**config.mk**
```make
export PLATFORM = ihp-sg13g2
export DESIGN_NAME = piso_arb_ctrl
export DESIGN_NICKNAME = d
export VERILOG_FILES = /design/src/rtl/piso_arb_ctrl.sv
export SDC_FILE = /design/constraint.sdc
export NUM_CORES = 1
export LEC_CHECK = 0
export BUFFER_PORTS_ARGS = -buffer_cell sg13g2_buf_2
export CORE_AREA = 30 30 93 96
export CTS_BUF_LIST = sg13g2_buf_16
export DETAILED_ROUTE_END_ITERATION = 7
export DIE_AREA = 0 0 123 126
export PLACE_DENSITY = 0.56
export SETUP_SLACK_MARGIN = 0.02
export SLEW_MARGIN = 10
export SYNTH_ARGS = -nofsm -noshare
export SYNTH_HDL_FRONTEND = slang
export SYNTH_SLANG_ARGS = --single-unit
export TNS_END_PERCENT = 5
```
**constraint.sdc**
```tcl
create_clock -name clk -period 1.4 [get_ports clk]
set_clock_uncertainty 0.15 [all_clocks]
set_input_delay 0.21 -clock clk [delete_from_list [all_inputs] [get_ports clk]]
set_output_delay 0.21 -clock clk [all_outputs]
set_load 0.02 [all_outputs]
```
**src/rtl/piso_arb_ctrl.sv**
```systemverilog
// piso_arb_ctrl: round-robin two-requester arbiter feeding an MSB-first serializer with an idle gap
module piso_arb_ctrl #(
  parameter int WIDTH      = 4,
  parameter int GAP_CYCLES = 1
) (
  input  logic             clk,
  input  logic             reset,
  input  logic             req0_valid,
  input  logic [WIDTH-1:0] req0_data,
  output logic             req0_ready,
  input  logic             req1_valid,
  input  logic [WIDTH-1:0] req1_data,
  output logic             req1_ready,
  output logic             serial_out,
  output logic             frame_out,
  output logic             grant_id,
  output logic             busy,
  output logic             done
);
  localparam int CW = $clog2(WIDTH);
  localparam logic [CW-1:0] CNT_LOAD = CW'(WIDTH - 1);
  localparam logic [3:0] GAP_LOAD = (GAP_CYCLES > 0) ? 4'(GAP_CYCLES - 1) : 4'd0;
  typedef enum logic [1:0] {IDLE, SHIFT, GAP} state_e;
  state_e           state_q;
  logic [WIDTH-1:0] sreg_q;
  logic [CW-1:0]    cnt_q;
  logic [3:0]       gcnt_q;
  logic             last_q, grant_q, serial_q, frame_q, done_q;
  logic             win0, win1, accept;
  logic [WIDTH-1:0] data_d;
  // Round-robin winner; a ready only opens in IDLE while out of reset
  always_comb begin
    win0       = req0_valid & (~req1_valid | last_q);
    win1       = req1_valid & (~req0_valid | ~last_q);
    req0_ready = reset & (state_q == IDLE) & win0;
    req1_ready = reset & (state_q == IDLE) & win1;
    accept     = req0_ready | req1_ready;
    data_d     = req1_ready ? req1_data : req0_data;
  end
  // Control FSM; the MSB goes straight to serial_out on accept, the rest is shifted out after
  always_ff @(posedge clk or negedge reset) begin
    if (!reset) begin
      state_q  <= IDLE;
      sreg_q   <= '0;
      cnt_q    <= '0;
      gcnt_q   <= '0;
      last_q   <= 1'b1;
      grant_q  <= 1'b0;
      serial_q <= 1'b0;
      frame_q  <= 1'b0;
      done_q   <= 1'b0;
    end else begin
      done_q <= 1'b0;
      case (state_q)
        IDLE: if (accept) begin
          state_q  <= SHIFT;
          sreg_q   <= {data_d[WIDTH-2:0], 1'b0};
          serial_q <= data_d[WIDTH-1];
          frame_q  <= 1'b1;
          cnt_q    <= CNT_LOAD;
          grant_q  <= req1_ready;
          last_q   <= req1_ready;
        end
        SHIFT: if (cnt_q != '0) begin
          serial_q <= sreg_q[WIDTH-1];
          sreg_q   <= {sreg_q[WIDTH-2:0], 1'b0};
          cnt_q    <= cnt_q - 1'b1;
        end else begin
          serial_q <= 1'b0;
          frame_q  <= 1'b0;
          done_q   <= 1'b1;
          gcnt_q   <= GAP_LOAD;
          state_q  <= (GAP_CYCLES > 0) ? GAP : IDLE;
        end
        GAP: if (gcnt_q == '0) state_q <= IDLE;
             else gcnt_q <= gcnt_q - 1'b1;
        default: state_q <= IDLE;
      endcase
    end
  end
  assign serial_out = serial_q;
  assign frame_out  = frame_q;
  assign grant_id   = grant_q;
  assign done       = done_q;
  assign busy       = state_q != IDLE;
endmodule

```
# Word level (Yosys, flattened, before mapping)

Cells that the tools add are included.

Register bits: 17
Input port bits: 12
Output and inout port bits: 7

Add/subtract/negate cells: 2
Equal/unequal tests: 7
Mux-type cells: 22
Bitwise operators: 11
Reduce and logical (&&, ||, !) cells: 12

Operators with widths:

| kind                                                               | number |
|---|---|
| 4-bit two-way mux                                                  | 5 |
| 4-bit case mux with 2 select lines                                 | 2 |
| 3-bit AND reduction                                                | 4 |
| 2-bit two-way mux                                                  | 5 |
| 2-bit != test, second input constant                               | 5 |
| 2-bit nonzero test                                                 | 4 |
| 1-bit two-way mux                                                  | 6 |
| 2-bit case mux with 3 select lines                                 | 1 |
| 1-bit bitwise AND                                                  | 5 |
| 4-bit zero test                                                    | 1 |
| 1-bit case mux with 2 select lines                                 | 2 |
| 2-bit case mux with 2 select lines                                 | 1 |
| 2-bit AND reduction                                                | 2 |
| 4-bit by 1-bit subtractor with 4-bit output, second input constant | 1 |
| 1-bit NOT                                                          | 3 |
| 1-bit bitwise OR                                                   | 3 |
| 2-bit by 1-bit == test with 1-bit output, second input constant    | 1 |
| 2-bit == test, second input constant                               | 1 |
| 2-bit zero test                                                    | 1 |
| 2-bit by 1-bit subtractor with 2-bit output, second input constant | 1 |

# Depth between registers and ports, before layout

Gate-level depths: netlist (run 1).

Word-level depth: 7
Depth in mapped cells: 6
Depth with buffers taken out: 6

# Least setup slack after synthesis (run 1)

No wires, ideal clock.

Path type: flip-flop to flip-flop
From: reg state_q[1]
To: reg sreg_q[2]
Library setup time: 0.122 ns
Arrival time: 0.897 ns
Data required time: 1.128 ns
Path slack: 0.231 ns
Stages on the path, launching flop included: 7
Path buffers: 1
Cells stage by stage: dfrbpq_1 nor2_2 and4_1 buf_8 mux2_1 mux2_1 mux2_1

Longest elaborated chain between the ends: 6

Ends and longest elaborated chain:

| element                                                                   | RTL line | text |
|---|---|---|
| start: declaration                                                        | 24       | `state_e state_q;` |
| start signal: assignment                                                  | 73       | `state_q <= (GAP_CYCLES > 0) ? GAP : IDLE;` |
| 2-bit zero test (*)                                                       | 36       | `req1_ready = reset & (state_q == IDLE) & win1;` |
| 1-bit bitwise AND (*) (2 in a row)                                        | 36       |  |
| via req1_ready                                                            | 13       | `output logic req1_ready,` |
| 4-bit two-way mux or 1-bit bitwise OR (tied branches)                     | 38, 37   |  |
| 4-bit two-way mux or 2-bit != test (tied branches)                        | --       |  |
| 4-bit case mux with 2 select lines or 3-bit AND reduction (tied branches) | --       |  |
| end signal: assignment                                                    | 57       | `sreg_q <= {data_d[WIDTH-2:0], 1'b0};` |
| end signal: assignment                                                    | 66       | `sreg_q <= {sreg_q[WIDTH-2:0], 1'b0};` |
| end: declaration                                                          | 25       | `logic [WIDTH-1:0] sreg_q;` |

The timed path passes the listed nets; every way through them passes the cells marked *. The select of a mux whose other input is x is not followed.
A chain may end at the register's enable or synchronous reset.

# Worst setup path in the final report (run 1)

From: reg state_q[1]
To: out req1_ready

Longest elaborated chain between the ends: 3

Ends and longest elaborated chain:

| element                        | RTL line |
|---|---|
| 2-bit zero test                | 36 |
| 1-bit bitwise AND (2 in a row) | 36 |
| end: declaration               | 13 |

Every way passes these cells.

==> reports/qor.yml, run 1 <==
final-setup-viol-count: 0
die_x_um: 123
grt_pass1_vias: 635
p_int_uw: 1600
overflow: 0
rsz0062_at_grt: "no"
core_um2: 4010
arrival_ns: 0.94
grt_start_max_net_pins: 9
tritoncts: "done"
ios: 19
synth.distinct_cells: 20
reg2regPathDepth: 5
die_h_um: 126
seqPwrFrac_pct: 44.4
place.gp.congestion: 0.514
cp-start-kind: "flop"
worstSetupEndpointType: "output pin"
sw_frac_of_total_pct: 23.0
hold_path_end: "sreg_q[1]$_DFFE_PN0P_"
hpwl_um: 2110
io_buffers: 18
hold_start: "req0_data[0]"
htree_levels: 2
post-cts-setup-buffer-count: 0
critical_path_class: "flop to output pin"
hold_buffers: 0
power_density_nw_per_um2: 1160
ir_worst_vdd_uv: 3010
num_vias: 570
avgRoutedWirePerCell_um: 25.2
antenna_found_initial: 0
synthMuxAreaShare_pct: 7.81
clock_sinks: 16
final_nets: 117
switching_power_uw: 477
area_growth_pct: 28.4
status: "completed"
r2r_start: "state_q[1]$_DFFE_PN0P_"
firstDrtPassIters: 4
setup.worst_path.start: "state_q[1]$_DFFE_PN0P_"
numCtsBuffers: 5
synth-compound-area-share_pct: 14.7
finalCriticalPeriod_ns: 1.30
cp.required_ns: 1.04
worst_slew_pin_slew_ns: 0.241
synthCells: 77
clk-insertion-delay-late_ns: 0.13
ys_ff_latch: 16
cts_buffer_depth: 2
grtUsageTotal_pct: 2.46
drc: 0
layout_commonest_cell: "buf_2"
cts_resized: 0
cap_violations: 0
synth_top_cell_area_share_pct: 56.3
seq_area_frac_synth_pct: 56.3
holdPathStages: 3
pwr-share-clk_pct: 32.4
finalCritPeriodShare_pct: 92.7
initial_core_util_pct: 34.8
antenna_cells: 0
fin_setup_tns_ns: 0
slew_headroom_pct: 90.4
hold_viol: 0
syn-num-nets: 89
ant_nets: 0
ff2ff_setup_slack_ns: 0.23
viasPerCell: 5.53
taps: 0
synth-simple-area-share_pct: 15.9
synth_xor_area_share_pct: 0
synthTopCellsByArea: "dfrbpq_1, mux2_1, o21ai_1"
dpl_cell_area_um2: 1560
yosysTopAreaCell: "dfrbpq_1"
synth_comb_area_leader: "simple AND/OR/NAND/NOR gates"
grt_pass1_wl_um: 3880
drv_fanout: 0
avgSynthCellArea_um2: 18.1
min_path_type: "input pin to flop"
fillerInstances: 253
worstPathMaxFanout: 7
final_area_um2: 1790
reg2reg_to: "sreg_q[2]$_DFFE_PN0P_"
first_iter_violations: 9
path_clk_slew_ns: 0.02
drive_gt1_share_pct: 26.2
fmax_mhz: 770
final_cell_mix: "buf_2, dfrbpq_1, o21ai_1"
root_buffer: "buf_16"
num_rows: 17
p_comb_share_pct: 23.2
fp.dieArea_um2: 15500
syn-cell-area_um2: 1390
report.final.slew_viol_count: 0
wirelength_um: 2600
yosys_warnings: 1
p_leak_uw: 0.149
flip-flops by register name, indices dropped and copies added (netlist names):
| register | cells |
|---|---|
| cnt_q | 2 |
| done | 1 |
| frame_out | 1 |
| gcnt_q | 4 |
| grant_id | 1 |
| last_q | 1 |
| serial_out | 1 |
| sreg_q | 3 |
| state_q | 2 |
power by group through the flow:
| stage | clock network (uW) | logic [uW] | registers (uW) |
|---|---|---|---|
| 2_1_floorplan | 0 | 326 | 943 |
| 3_3_place_gp | 0 | 486 | 925 |
| 3_5_place_dp | 0 | 494 | 929 |
| 4_1_cts | 683 | 494 | 926 |
| 5_1_grt | 703 | 536 | 939 |
| 6_report | 673 | 482 | 923 |
critical path: stages, from the launching register on:
cell and delay (ns):
dfrbpq_1 0.20, nor2_2 0.09, and4_1 0.21, buf_1 0.16, buf_2 0.14
area by class of cell:
cell class / instances / area, um2 / share of cell area, %
timing repair buffer: 22 / 192 / 10.8
clock buffer: 5 / 227 / 12.7
multi-input combinational: 51 / 535 / 29.9
sequential: 16 / 784 / 43.8
inverter: 9 / 50.8 / 2.84
routing by layer:
layer,wire (um),vias to the layer above,GRT usage [%]
Metal5,0,-,0
Metal3,1180,7,4.10
Metal4,39,0,0
Metal1,-,330,-
Metal2,1380,233,5.98
cells by family after synthesis:
group,after synthesis
mux,6
buf+inv,10
flops,16
compound gates,21
simple gates,24
metrics by stage:
stage / setup WS [ns] / cells / util (%) / total power (uW) / hold slack [ns]
after detailed placement: 0.203 / 98 / 39.0 / 1420 / 0.144
after global placement: 0.224 / 98 / 39.0 / 1410 / 0.138
after CTS: 0.0923 / 103 / 44.6 / 2100 / 0.123
after floorplan: 0.231 / 77 / - / 1270 / 0.123
final: 0.102 / 103 / 44.6 / 2080 / 0.131
after global routing: 0.0354 / 103 / 44.6 / 2180 / 0.128
worst max-delay path by stage:
| stage | end | slack, ns | cells past startpoint |
|---|---|---|---|
| CTS | req1_ready | 0.09 | 4 |
| global placement | req1_ready | 0.22 | 5 |
| finish | req1_ready | 0.10 | 4 |
| floorplan | sreg_q[2]$_DFFE_PN0P_ | 0.23 | 6 |
| detailed placement | sreg_q[2]$_DFFE_PN0P_ | 0.20 | 6 |
| global route | req1_ready | 0.04 | 4 |
synthesized netlist by cell type:
cell      instances
a21o_1            3
nand2_1           4
buf_8             1
nand2b_2          1
and2_1            2
o21ai_1          11
nand2b_1          2
nand4_1           1
nor2_1            5
dfrbpq_1         16
nand3b_1          1
mux2_1            6
a22oi_1           2
nor2_2            2
nor2b_1           3
inv_2             1
a21oi_1           5
nor3_1            2
inv_1             8
and4_1            1
(Power assumes the default switching activity.)
==> inputs of run 2 (changes only) <==
--- a/constraint.sdc
+++ b/constraint.sdc
@@ -4,2 +4,2 @@
 set_output_delay 0.21 -clock clk [all_outputs]
-set_load 0.02 [all_outputs]
+set_load 0.05 [all_outputs]
==> run 2 against run 1 <==
- critical path depth stayed put
- wire length is 4.3% lower
- sequential share of layout area is 0.18 points lower
- design area is 0.41% higher
- critical path type unchanged
- highest routed layer unchanged
==> reports/qor.yml, run 2 (synthesized netlist as in run 1, its figures left out) <==
wl_metal4_um: 10  # -74%
avgRoutedWirePerCell_um: 24.1  # -4.3%
cts_resized: 0  # unchanged
largest_reg_flops: 4  # unchanged
clk-insertion-delay-late_ns: 0.13  # about the same
clock_sinks: 16  # unchanged
drc: 0  # unchanged
antenna_cells: 0  # unchanged
tritoncts: "done"
reg_top3: "gcnt_q x4, sreg_q x3"
hold_path_end: "sreg_q[1]$_DFFE_PN0P_"
ir_worst_vdd_uv: 4560  # +51%
p_leak_uw: 0.150  # +0.18%
final_core_utilization_pct: 44.8  # +0.18 points
finalCritPeriodShare_pct: 91.9  # -0.83 points
whs_ns: 0.133  # +0.00212 ns
finalCriticalPeriod_ns: 1.29  # -0.0117 ns
ant_nets: 0  # unchanged
min_path_type: "input pin to flop"
holdPathStages: 3  # unchanged
slowest_delay_ns: 0.22  # about the same
hold_buffers: 0  # unchanged
dpl_cell_area_um2: 1560  # unchanged
crit_path_top_delay_cell: "and4_1"
critical_path_class: "flop to output pin"
area_growth_pct: 28.9
worst_slew_pin_slew_ns: 0.213  # -0.0283 ns
final_area_um2: 1800  # +0.41%
fp.dieArea_um2: 15500  # unchanged
first_iter_violations: 15  # +6
initial_core_util_pct: 34.8  # unchanged
hold_viol: 0  # unchanged
worstSetupEndpointType: "output pin"
die_h_um: 126  # unchanged
cp-start-kind: "flop"
taps: 0  # unchanged
cts_buffer_depth: 2  # unchanged
reg2reg_to: "sreg_q[2]$_DFFE_PN0P_"
hpwl_um: 2070  # -2.0%
largest_register: "gcnt_q"
report.final.slew_viol_count: 0  # unchanged
status: "completed"
grtUsageTotal_pct: 2.33  # -0.13 points
slew_headroom_pct: 91.5  # +1.1 points
final_cell_mix: "buf_2, dfrbpq_1, o21ai_1"
pre_cts_slack_ns: 0.171  # -0.0318 ns
power_density_nw_per_um2: 1210  # +4.0%
numCtsBuffers: 5  # unchanged
r2r_start: "state_q[1]$_DFFE_PN0P_"
cp.required_ns: 1.04  # about the same
ff2ff_setup_slack_ns: 0.21  # -0.02 ns
multi_input_area_um2: 535  # unchanged
final_nets: 117  # unchanged
num_rows: 17  # unchanged
grt_pass1_vias: 631  # -0.63%
htree_levels: 2  # unchanged
post-cts-setup-buffer-count: 0  # unchanged
overflow: 0  # unchanged
wl_metal2_um: 1300  # -6.1%
grt_start_max_net_pins: 9  # unchanged
finalWorstSetupSlack_ns: 0.114  # +0.0117 ns
reg2regPathDepth: 5  # unchanged
firstDrtPassIters: 4  # unchanged
grt_pass1_wl_um: 3760  # -3.1%
path_cells: "nor2_2 > and4_1 > buf_2 > buf_4"
num_vias: 581  # +1.9%
final-setup-viol-count: 0  # unchanged
hold_start: "req0_data[0]"
arrival_ns: 0.93  # about the same
drive_gt1_share_pct: 27.2  # +0.97 points
io_buffers: 18  # unchanged
worstPathMaxFanout: 7  # unchanged
antenna_found_initial: 0  # unchanged
fillerInstances: 250  # -1.2%
core_um2: 4010  # unchanged
layout_commonest_cell: "buf_2"
ios: 19  # unchanged
die_x_um: 123  # unchanged
root_buffer: "buf_16"
drv_fanout: 0  # unchanged
wirelength_um: 2490  # -4.3%
viasPerCell: 5.64  # +1.9%
fin_setup_tns_ns: 0  # unchanged
regArea_um2: 784  # unchanged
routed-wl-metal3_um: 1180  # about the same
rsz0062_at_grt: "no"
fmax_mhz: 777  # +0.91%
path_clk_slew_ns: 0.02  # about the same
cap_violations: 0  # unchanged
place.gp.congestion: 0.513  # -0.31%
[run 2: per-stage QoR]
step                std cells  power [uW]
floorplan                  77        1360
global placement           98        1500
detailed placement         98        1510
CTS                       103        2190
global route              103        2260
finish                    103        2170
[run 2: how the worst max path moves through the flow]
stage | startpoint | to | slack, ns | cells after the start
3_5_place_dp | req0_valid | req1_ready | 0.17 | 5
2_1_floorplan | state_q[1]$_DFFE_PN0P_ | sreg_q[2]$_DFFE_PN0P_ | 0.21 | 6
4_1_cts | state_q[1]$_DFFE_PN0P_ | req1_ready | 0.04 | 4
3_3_place_gp | req0_valid | req1_ready | 0.19 | 5
5_1_grt | state_q[1]$_DFFE_PN0P_ | req1_ready | 0.05 | 4
6_report | state_q[1]$_DFFE_PN0P_ | req1_ready | 0.11 | 4
[run 2: critical path, delay by kind of cell, from the launching register on]
kind	cells	cell delay, ns
buffers and inverters	2	0.28
AND/OR/NAND/NOR	2	0.31
flip-flops	1	0.20
[run 2: area by class of cell]
| cell class | instances | area share [%] |
|---|---|---|
| inverters | 9 | 2.83 |
| repair buffers | 22 | 11.1 |
| clock buffers | 5 | 12.6 |
| flip-flops and latches | 16 | 43.6 |
| multi-input cells | 51 | 29.8 |
[run 2: power by group]
part / total (uW) / internal (uW) / switching (uW)
clock network: 673 / 518 / 154
logic: 573 / 229 / 344
registers: 923 / 859 / 64.3
total: 2170 / 1610 / 563
[run 2: layer usage]
layer / global-route usage (%) / share of wire (%) / vias up
Metal5: 0 / 0 / -
Metal3: 4.25 / 47 / 6
Metal4: 0 / 0.40 / 0
Metal1: - / - / 328
Metal2: 5.17 / 52 / 247
